**src/rtl/pipe_pkg.sv**
```systemverilog
// ============================================================================
//  Module      : pipe_pkg
//  Description : Shared types for the pipeline stage registers. It holds the
//                per-stage control/data bundles, their widths, and the skid
//                occupancy encoding used by pipe_stage_reg.
//  Config      : PIPE_STAGE_SKID_EN (consumed by pipe_stage_reg)
//  Revision    : 1.0 - initial release
// ============================================================================
`default_nettype none

package pipe_pkg;

   // Skid occupancy: nothing held, main entry only, main plus skid entry.
   typedef enum logic [1:0] {
      SKID_EMPTY = 2'd0,
      SKID_ONE   = 2'd1,
      SKID_FULL  = 2'd2
   } skid_state_e;

   // ---------------- IF/ID ----------------
   typedef struct packed {
      logic       pred_taken;
      logic       halt;
   } if_id_ctrl_t;

   typedef struct packed {
      logic [31:0] npc;
      logic [31:0] instr;
   } if_id_data_t;

   // ---------------- ID/EX ----------------
   typedef struct packed {
      logic [1:0] ALUsrc;
      logic [1:0] memtoreg;
      logic [3:0] ALUop;
      logic       regwrite;
      logic [1:0] pcselect;
      logic [1:0] regdst;
      logic       branch;
      logic       dmemREN;
      logic       dmemWEN;
      logic       halt;
   } id_ex_ctrl_t;

   typedef struct packed {
      logic [31:0] npc;
      logic [31:0] rdat1;
      logic [31:0] rdat2;
      logic [31:0] instr;
      logic [31:0] imm;
   } id_ex_data_t;

   // ---------------- EX/MEM ----------------
   typedef struct packed {
      logic [1:0] memtoreg;
      logic       regwrite;
      logic       dmemREN;
      logic       dmemWEN;
      logic       halt;
   } ex_mem_ctrl_t;

   typedef struct packed {
      logic [31:0] npc;
      logic [31:0] alu_out;
      logic [31:0] store_data;
      logic [4:0]  wsel;
   } ex_mem_data_t;

   // ---------------- MEM/WB ----------------
   typedef struct packed {
      logic [1:0] memtoreg;
      logic       regwrite;
      logic       halt;
   } mem_wb_ctrl_t;

   typedef struct packed {
      logic [31:0] npc;
      logic [31:0] alu_out;
      logic [31:0] load_data;
      logic [4:0]  wsel;
   } mem_wb_data_t;

   // Widths handed to pipe_stage_reg as CTRL_W/DATA_W by each stage.
   localparam int IF_ID_CTRL_W  = $bits(if_id_ctrl_t);
   localparam int IF_ID_DATA_W  = $bits(if_id_data_t);
   localparam int ID_EX_CTRL_W  = $bits(id_ex_ctrl_t);
   localparam int ID_EX_DATA_W  = $bits(id_ex_data_t);
   localparam int EX_MEM_CTRL_W = $bits(ex_mem_ctrl_t);
   localparam int EX_MEM_DATA_W = $bits(ex_mem_data_t);
   localparam int MEM_WB_CTRL_W = $bits(mem_wb_ctrl_t);
   localparam int MEM_WB_DATA_W = $bits(mem_wb_data_t);

   // Performance counter width used by all stages.
   localparam int STALL_CNT_W   = 16;

endpackage : pipe_pkg

`default_nettype wire

```
**src/rtl/pipe_stage_reg_sat_counter.sv**
```systemverilog
// ============================================================================
//  Module      : sat_counter
//  Description : Up-counter that sticks at all-ones instead of wrapping.
//                Asynchronous active-high reset, synchronous clear.
//  Revision    : 1.0 - initial release
// ============================================================================
`default_nettype none

module sat_counter
   import pipe_pkg::*;
#(
   parameter int CNT_W = STALL_CNT_W
) (
   input  logic             clk_i,
   input  logic             rst_i,
   input  logic             inc_i,
   input  logic             clr_i,
   output logic [CNT_W-1:0] cnt_o
);

   logic [CNT_W-1:0] cnt_q;
   logic [CNT_W-1:0] cnt_d;

   // Next count: clear wins, otherwise increment unless already saturated.
   always_comb begin
      cnt_d = cnt_q;
      if (clr_i) begin
         cnt_d = '0;
      end else if (inc_i && (cnt_q != {CNT_W{1'b1}})) begin
         cnt_d = cnt_q + CNT_W'(1);
      end
   end

   // Count register.
   always_ff @(posedge clk_i or posedge rst_i) begin
      if (rst_i) begin
         cnt_q <= '0;
      end else begin
         cnt_q <= cnt_d;
      end
   end

   assign cnt_o = cnt_q;

endmodule : sat_counter

`default_nettype wire

```
**src/rtl/pipe_stage_reg.sv**
```systemverilog
// ============================================================================
//  Module      : pipe_stage_reg
//  Description : Generic pipeline stage register with valid/ready handshake,
//                flush (control bundle zeroed, beat killed) and a saturating
//                backpressure counter.
//  Config      : PIPE_STAGE_SKID_EN - when defined, adds one skid entry and
//                registers in_ready; when undefined, single entry with a
//                combinational in_ready.
//  Revision    : 1.0 - initial release
// ============================================================================
`default_nettype none

module pipe_stage_reg
   import pipe_pkg::*;
#(
   parameter int CTRL_W = 16,
   parameter int DATA_W = 160,
   parameter int CNT_W  = 16
) (
   input  logic              CLK,
   input  logic              RST,
   input  logic              in_valid,
   output logic              in_ready,
   input  logic [CTRL_W-1:0] in_ctrl,
   input  logic [DATA_W-1:0] in_data,
   input  logic              flush,
   output logic              out_valid,
   input  logic              out_ready,
   output logic [CTRL_W-1:0] out_ctrl,
   output logic [DATA_W-1:0] out_data,
   output logic [CNT_W-1:0]  stall_cnt
);

   logic w_stall_inc;

`ifdef PIPE_STAGE_SKID_EN

   skid_state_e       state_q,     state_d;
   logic [CTRL_W-1:0] main_ctrl_q, main_ctrl_d;
   logic [DATA_W-1:0] main_data_q, main_data_d;
   logic [CTRL_W-1:0] skid_ctrl_q, skid_ctrl_d;
   logic [DATA_W-1:0] skid_data_q, skid_data_d;
   logic              in_ready_q,  in_ready_d;
   logic              w_in_beat;
   logic              w_out_hs;

   // in_ready comes from a register; it is masked only while reset is held
   // so upstream sees 0 during reset and 1 immediately afterwards.
   assign in_ready  = in_ready_q & ~RST;
   assign out_valid = (state_q != SKID_EMPTY);
   assign out_ctrl  = main_ctrl_q;
   assign out_data  = main_data_q;
   assign w_in_beat = in_valid & in_ready;
   assign w_out_hs  = out_valid & out_ready;

   // Occupancy next-state and entry movement; the skid entry always holds
   // the younger beat, so order is preserved when it moves to main.
   always_comb begin
      state_d     = state_q;
      main_ctrl_d = main_ctrl_q;
      main_data_d = main_data_q;
      skid_ctrl_d = skid_ctrl_q;
      skid_data_d = skid_data_q;
      if (flush) begin
         state_d     = SKID_EMPTY;
         main_ctrl_d = '0;
         skid_ctrl_d = '0;
      end else begin
         case (state_q)
            SKID_EMPTY: begin
               if (w_in_beat) begin
                  main_ctrl_d = in_ctrl;
                  main_data_d = in_data;
                  state_d     = SKID_ONE;
               end
            end
            SKID_ONE: begin
               if (w_in_beat && w_out_hs) begin
                  main_ctrl_d = in_ctrl;
                  main_data_d = in_data;
               end else if (w_in_beat) begin
                  skid_ctrl_d = in_ctrl;
                  skid_data_d = in_data;
                  state_d     = SKID_FULL;
               end else if (w_out_hs) begin
                  state_d     = SKID_EMPTY;
               end
            end
            SKID_FULL: begin
               // in_ready is low here, so no upstream beat can arrive.
               if (w_out_hs) begin
                  main_ctrl_d = skid_ctrl_q;
                  main_data_d = skid_data_q;
                  state_d     = SKID_ONE;
               end
            end
            default: begin
               state_d = SKID_EMPTY;
            end
         endcase
      end
      in_ready_d = (state_d != SKID_FULL);
   end

   // Occupancy state, entries and registered in_ready.
   always_ff @(posedge CLK or posedge RST) begin
      if (RST) begin
         state_q     <= SKID_EMPTY;
         main_ctrl_q <= '0;
         main_data_q <= '0;
         skid_ctrl_q <= '0;
         skid_data_q <= '0;
         in_ready_q  <= 1'b1;
      end else begin
         state_q     <= state_d;
         main_ctrl_q <= main_ctrl_d;
         main_data_q <= main_data_d;
         skid_ctrl_q <= skid_ctrl_d;
         skid_data_q <= skid_data_d;
         in_ready_q  <= in_ready_d;
      end
   end

`else

   logic              valid_q, valid_d;
   logic [CTRL_W-1:0] ctrl_q,  ctrl_d;
   logic [DATA_W-1:0] data_q,  data_d;

   // Accept when the held beat leaves this cycle or nothing is held; a
   // flush also lets upstream advance since its beat is dropped anyway.
   assign in_ready  = out_ready | ~valid_q | flush;
   assign out_valid = valid_q;
   assign out_ctrl  = ctrl_q;
   assign out_data  = data_q;

   // Flush kills the beat and zeroes control; otherwise load when ready.
   always_comb begin
      valid_d = valid_q;
      ctrl_d  = ctrl_q;
      data_d  = data_q;
      if (flush) begin
         valid_d = 1'b0;
         ctrl_d  = '0;
      end else if (in_ready) begin
         valid_d = in_valid;
         ctrl_d  = in_ctrl;
         data_d  = in_data;
      end
   end

   // Single stage register.
   always_ff @(posedge CLK or posedge RST) begin
      if (RST) begin
         valid_q <= 1'b0;
         ctrl_q  <= '0;
         data_q  <= '0;
      end else begin
         valid_q <= valid_d;
         ctrl_q  <= ctrl_d;
         data_q  <= data_d;
      end
   end

`endif

   // A held beat refused downstream is a backpressure cycle unless flushed.
   assign w_stall_inc = out_valid & ~out_ready & ~flush;

   sat_counter #(
      .CNT_W (CNT_W)
   ) u_stall_cnt (
      .clk_i (CLK),
      .rst_i (RST),
      .inc_i (w_stall_inc),
      .clr_i (1'b0),
      .cnt_o (stall_cnt)
   );

endmodule : pipe_stage_reg

`default_nettype wire

```
**config.mk**
```make
export PLATFORM = asap7
export DESIGN_NAME = pipe_stage_reg
export DESIGN_NICKNAME = d
export VERILOG_FILES = /design/src/rtl/pipe_pkg.sv /design/src/rtl/pipe_stage_reg_sat_counter.sv /design/src/rtl/pipe_stage_reg.sv
export SDC_FILE = /design/constraint.sdc
export NUM_CORES = 1
export LEC_CHECK = 0
export BUFFER_PORTS_ARGS = -buffer_cell BUFx4_ASAP7_75t_R
export CELL_PAD_IN_SITES_DETAIL_PLACEMENT = 1
export CELL_PAD_IN_SITES_GLOBAL_PLACEMENT = 2
export CORE_MARGIN = 1
export CORE_UTILIZATION = 34
export CORNER = BC
export CTS_CLUSTER_DIAMETER = 20
export DETAILED_ROUTE_END_ITERATION = 12
export PLACE_DENSITY_LB_ADDON = 0.15
export SYNTH_ARGS = -nofsm -noshare
export SYNTH_HDL_FRONTEND = slang
export SYNTH_HIERARCHICAL = 1
export SYNTH_MINIMUM_KEEP_SIZE = 0
export SYNTH_SLANG_ARGS = --single-unit
```
**constraint.sdc**
```tcl
# times in ps, capacitances in fF
create_clock -name CLK -period 980 [get_ports CLK]
set_input_delay 0 -clock CLK [delete_from_list [all_inputs] [get_ports CLK]]
set_output_delay 0 -clock CLK [all_outputs]
set_load 2 [all_outputs]
```
==> metrics, run 1 <==
outcome=completed; die width=21.42 um; Post-CTS Resized=0; Layout Skew=about 4.1 ps; Area after DPL=about 170 um2; DRT Wirelength=between 4 and 5 mm; Max Freq=~2700 MHz; CP max FO=roughly 90; crit end category=register; post-synthesis sequential area ratio=57.04%; design area=roughly 230 um2; Sequential Power Share=between 30% and 40%; RSZ-0062 raised after global routing=no; GRT Max-Usage Layer=M2; PD cells=roughly 3700 nW/um2; hold path startpoint=in_data[106]; Sw Share=between 20% and 30%; setup bufs post-CTS=0; post-detailed-placement half-perimeter wirelength=2.557 mm; hold depth=6; Logic pwr share=between 30 and 40%; GRT M2 Usage=around 23%; internal power=slightly above 600 uW; global-route wire length before repair=a little over 6 mm; Hold WC Path Type=input pin to register; die footprint=between 400 and 500 um2; total negative slack=0 ps; Via density=around 6.0; RR Endpoint=out_data[131]$_DFFE_PP0P_; share of layout cells above drive strength 1=between 60% and 70%; Reg2Reg Setup Slack=614 ps; DR iter-0 viols=between 200 and 300; CTS tree=built; Final Hold Fails=0; reg-to-reg startpoint=out_valid$_DFFE_PP0P_; PortBufs=around 370; Clock Sinks=193; GRT Util Overall=~11%; M4 wire len=roughly 640 um; library cells used by synthesis=30; synthesized flop and latch total=just under 200; M4 Use GR=approximately 6.3%; io pins=375; Slew Viols, Final=0; crit path DAT=between 400 and 500 ps; Post-layout nets=2277; Syn Area/Cell=0.1456 um2; clk root buf=BUFx4; data required time at the worst endpoint=about 1000 ps; vias in the first global route=approximately 11000; area grow syn2layout=79.05%; DR pass1 iterations=4; gp weighted congestion=0.5503; Crit Path Class=register to register; largest net degree at the start of global routing=around 140; Hold Crit Endpoint=out_data[106]$_DFFE_PP0P_; Ys Warns=33; Worst Max-Slew Pin Slew=around 300 ps; clock power share=around 30%; core area=about 370 um2; GR Util M3=a little under 20%; fin worst setup slack=around 610 ps; clock latency on the worst-skew pair=approximately 65 ps; die height=21.42 um; NetSw=roughly 240 uW; grt total ovfl=0; worst-case clock buffer depth=2; max cap viols=0; CTS buffer count=17; Slew headroom=6.982%; CP startpoint kind=register; fin crit share=a little under two fifths; starting density of the core=between 30% and 40%; DRC Markers=0; Wirelength per Cell=about 2.2 um; pre-CTS setup slack=between 600 and 700 ps; M2 wire length=around 1.6 mm; M3 WL=approximately 2.4 mm; remaining antenna violation count after routing=0; R2R depth=5; fin crit period=approximately 370 ps; P_leak=about 130 nW; Cell Area, Synth=approximately 130 um2; antenna cells=0; Max IR drop VDD=between 1 and 1.5 mV; Mapped Cells=~880; CTS H-tree depth=4; vias=approximately 14000; row cnt=71; final setup fails=0; clock-pin slew of the registers on the worst-case setup and hold paths=around 14 ps
[layout make-up]
cell class | count | area, um2
timing repair buffer | 1062 | 88.50
inverter | 200 | 8.792
tie | 196 | 8.573
fill | 2999 | 142.0
clock inverter | 1 | 0.07290
multi-input combinational | 426 | 40.87
sequential | 193 | 73.16
clock buffer | 31 | 5.540
tap | 142 | 4.141
[cells by family (layout without fill, tap and decap cells)]
logic type | after synthesis | after routing | synth area share, %
xor gates and xnor gates | 3 | 3 | 0.3865
other | 3 | 196 | 0.1023
AOI/OAI and AO/OA | 200 | 200 | 16.05
buffers and inverters | 259 | 1294 | 10.99
DFF | 193 | 193 | 57.04
and+or+nand+nor | 223 | 223 | 15.43
[power by group through the flow]
| stage | sequential [mW] | clock (mW) | combinational [mW] |
|---|---|---|---|
| after floorplan | 0.299 | 0 | 0.118 |
| after global placement | 0.296 | 0 | 0.209 |
| after detailed placement | 0.297 | 0 | 0.209 |
| after CTS | 0.291 | 0.263 | 0.245 |
| after global routing | 0.294 | 0.271 | 0.304 |
| final | 0.292 | 0.261 | 0.292 |
[what timing repair did]
item	4_1_cts	5_1_grt
hold endpoints to repair	276	101
setup endpoints to repair	0	0
hold buffers	315	369
[state kept, by name (all words and copies together), names as in the netlist]
signal and flops:
u_stall_cnt/cnt_o 16, out_ctrl 16, out_valid 1, out_data 160
[per-stage QoR]
stage               util (%)  power [mW]  instances  hold WS, ps
floorplan                  -      0.4176       1074        4.913
global placement       46.87      0.5055       1535        22.59
detailed placement     46.87      0.5061       1535        22.56
CTS                    54.56      0.7998       1882       -35.88
global route           61.80      0.8686       2251       0.5492
finish                 61.80      0.8456       2251        4.376
[cell usage in the layout (no fill, tap or decap), types with 3 or more instances in the layout]
cell and instances:
BUFx8 5, TIELOx1 3, OA211x2 7, BUFx2 689, TIEHIx1 193, OA21x2 178, BUFx12 4, OR2x2 6
AND3x1 5, INVx1 198, OR3x1 167, BUFx10 16, OAI21x1 6, DFFASRHQNx1 193, AO21x1 7, BUFx4 375
AND2x2 34
[worst max-delay path: stages (launching register included)]
cell,delay (ps)
DFFASRHQNx1,52
OR2x2,37
AND2x4,41
BUFx3,63
OA21x2,35
BUFx2,14
[routing by layer]
layer | vias to the layer above | share of wire [%]
M6 | 0 | 0
M4 | 227 | 13
M5 | 0 | 4.7
M3 | 957 | 49
M1 | 5015 | -
M7 | - | 0
M2 | 7334 | 33
[worst max path at each step]
stage                                     start                   endpoint  cells past startpoint  slack, ps
after floorplan                             RST    out_ctrl[0]$_DFFE_PP0P_                      1        647
after global placement                    flush  out_data[147]$_DFFE_PP0P_                      5        628
after detailed placement                  flush  out_data[130]$_DFFE_PP0P_                      5        634
after CTS                 out_valid$_DFFE_PP0P_  out_data[125]$_DFFE_PP0P_                      5        655
after global routing      out_valid$_DFFE_PP0P_  out_data[131]$_DFFE_PP0P_                      5        610
final                     out_valid$_DFFE_PP0P_  out_data[131]$_DFFE_PP0P_                      5        614
[synthesized netlist by cell type]
cell / n / area (um2)
NOR2x2: 1 / 0.1458
INVx2: 1 / 0.05832
XNOR2x2: 2 / 0.3208
INVx1: 199 / 8.704
OR3x1: 167 / 14.61
OR3x2: 1 / 0.1021
AND4x1: 1 / 0.1021
BUFx2: 46 / 3.353
AND2x4: 1 / 0.1458
NOR3x1: 1 / 0.1604
TIEHIx1: 2 / 0.08748
NAND2x1: 2 / 0.1750
TIELOx1: 1 / 0.04374
BUFx6f: 11 / 1.604
BUFx4f: 1 / 0.1166
AND2x2: 34 / 2.974
OR2x2: 6 / 0.5249
DFFASRHQNx1: 193 / 73.16
OAI21x1: 6 / 0.6998
NOR2x1: 1 / 0.08748
OA211x2: 7 / 0.8165
AO21x1: 7 / 0.6124
AOI211x1: 1 / 0.1750
OR4x1: 2 / 0.2041
AOI21x1: 1 / 0.1166
OA21x2: 178 / 18.17
OR5x1: 1 / 0.1166
XNOR2x1: 1 / 0.1750
BUFx12f: 1 / 0.2624
AND3x1: 5 / 0.4374
Note: power is estimated with default switching activity, not from simulation.
==> run 2, diff against run 1 <==
--- a/config.mk
+++ b/config.mk
@@ -9,7 +9,7 @@
 export CELL_PAD_IN_SITES_DETAIL_PLACEMENT = 1
 export CELL_PAD_IN_SITES_GLOBAL_PLACEMENT = 2
 export CORE_MARGIN = 1
-export CORE_UTILIZATION = 34
+export CORE_UTILIZATION = 29
 export CORNER = BC
 export CTS_CLUSTER_DIAMETER = 20
 export DETAILED_ROUTE_END_ITERATION = 12
==> constraint.sdc (replaced) <==
# times in ps, capacitances in fF
create_clock -name CLK -period 300 [get_ports CLK]
set_input_delay 0 -clock CLK [delete_from_list [all_inputs] [get_ports CLK]]
set_output_delay 0 -clock CLK [all_outputs]
set_load 2 [all_outputs]
==> metrics, run 2 (same netlist as run 1, synthesis figures left out) <==
setup bufs post-CTS=0; PortBufs=approximately 370; io pins=~380; Area after DPL=between 150 and 200 um2; CP startpoint kind=register; Slew Viols, Final=0; vias in the first global route=about 11000; Critical path origin=out_valid$_DFFE_PP0P_; Crit Path Class=register to register; Max IR drop VDD=between 4 and 5 mV; total negative slack=0 ps; failing checks=negative hold slack; clock-pin slew of the registers on the worst-case setup and hold paths=13 ps; critical path, cell by cell=NOR2x2, BUFx6f, OR3x1, BUFx2, OA21x2, BUFx2; DR pass1 iterations=4; Max Freq=about 3700 MHz; gp weighted congestion=0.5513; hold path startpoint=in_data[0]; Tot Pwr=around 2.8 mW; Post-CTS Resized=0; CP max stage delay=approximately 50 ps; RSZ-0062 raised after global routing=no; fin crit period=268.5 ps; CTS H-tree depth=4; grt total ovfl=0; Layout Skew=about 3.3 ps; area grow syn2layout=81.06%; Critical-path top delay cell=DFFASRHQNx1; outcome=complete, but fails checks; core area=about 440 um2; clock latency on the worst-skew pair=about 67 ps; post-detailed-placement half-perimeter wirelength=2.840 mm; PD cells=roughly 12000 nW/um2; P_leak=about 130 nW; hold slack final=-32.17 ps; row cnt=between 70 and 80; most frequent cells in the layout=BUFx2, BUFx4, INVx1, DFFASRHQNx1, TIEHIx1; reg-to-reg startpoint=out_valid$_DFFE_PP0P_; Final Hold Fails=6; crit path DAT=roughly 330 ps; Clock Sinks=approximately 190; Slew headroom=between 10% and 20%; critical path's most frequent cell=BUFx2; vias=approximately 13000; Hold WC Path Type=input pin to register; fin crit share=about 90%; fin util=53.31%; CTS tree=built; most common cell after layout, fill and taps aside=BUFx2; clk root buf=BUFx4; largest net degree at the start of global routing=139; starting density of the core=around 29%; DR iter-0 viols=between 200 and 250; antenna cells=0; number of flip-flops in the largest register=160; die width=23.03 um; Worst Max-Slew Pin Slew=roughly 270 ps; worst-case clock buffer depth=2; CTS buffer count=17; remaining antenna violation count after routing=0; share of layout cells above drive strength 1=between 60% and 70%; CP max FO=~140; data required time at the worst endpoint=362 ps; max cap viols=0; GRT Util Overall=9.813%; Post-layout nets=2305; DRT Wirelength=4.704 mm; die footprint=530.4 um2; die height=between 20 and 25 um; DRC Markers=0; crit end category=register; final setup fails=0; global-route wire length before repair=around 6.4 mm; Via density=5.780; design area=232.2 um2; Wirelength per Cell=just over 2 um
## run 2: cell count changes in the layout (fill, tap and decap cells not counted)
cell / before / now
BUFx12: 4 / 3
BUFx2: 689 / 708
BUFx3: 2 / 7
BUFx6f: 2 / 5
BUFx8: 5 / 6
INVx3: 2 / 1
INVx5: 0 / 1
## run 2: worst paths after layout
kind	endpoint	depth (start not counted)	slack, ps
min	out_data[0]$_DFFE_PP0P_	3	-32
max reg2reg	out_data[75]$_DFFE_PP0P_	6	32
min in group asynchronous	u_stall_cnt/cnt_o[8]$_DFFE_PP0P_	6	12
min reg2reg	u_stall_cnt/cnt_o[14]$_DFFE_PP0P_	1	44
max	out_data[75]$_DFFE_PP0P_	6	32
max in group asynchronous	out_data[62]$_DFFE_PP0P_	7	229
## run 2: worst max-delay path, delay by kind of cell (launching register included)
kind / cells / cell delay (ps)
AOI/OAI and AO/OA: 1 / 12
DFF: 1 / 52
buffers and inverters: 3 / 56
and+or+nand+nor: 2 / 60
## run 2: what timing repair did
action	4_1_cts	5_1_grt
hold buffers	320	384
endpoints found under the setup margin	0	0
hold endpoints to repair	235	113
## run 2: through the flow
| step | cells | hold WS [ps] | setup WS (ps) |
|---|---|---|---|
| 3_3_place_gp | 1555 | 21.94 | 81.04 |
| 2_1_floorplan | 1074 | 4.913 | 58.61 |
| 5_1_grt | 2290 | -39.04 | 39.35 |
| 3_5_place_dp | 1555 | 22.13 | 79.01 |
| 6_report | 2290 | -32.17 | 31.54 |
| 4_1_cts | 1906 | -39.74 | 64.42 |
## run 2: area by class of cell
class | instances | area [um2]
fill | 3340 | 203.4
timing repair buffer | 1090 | 90.83
sequential | 193 | 73.16
tap | 154 | 4.491
multi-input combinational | 426 | 40.87
clock buffer | 30 | 5.409
tie | 196 | 8.573
inverter | 200 | 8.792
clock inverter | 1 | 0.1021
## run 2: metal layers
| metal | GRT usage (%) | routed length, um | vias to the layer above |
|---|---|---|---|
| M2 | 20.28 | 1666 | 7168 |
| M3 | 18.05 | 2254 | 770 |
| M5 | 4.017 | 228 | 0 |
| M4 | 6.461 | 554 | 228 |
| M1 | - | - | 5070 |
| M7 | 0 | 0 | - |
| M6 | 0 | 0 | 0 |
## run 2: power breakdown
part	internal (mW)	switching, mW
clock	0.492	0.356
sequential	0.920	0.0318
combinational	0.584	0.380
total	1.99	0.768
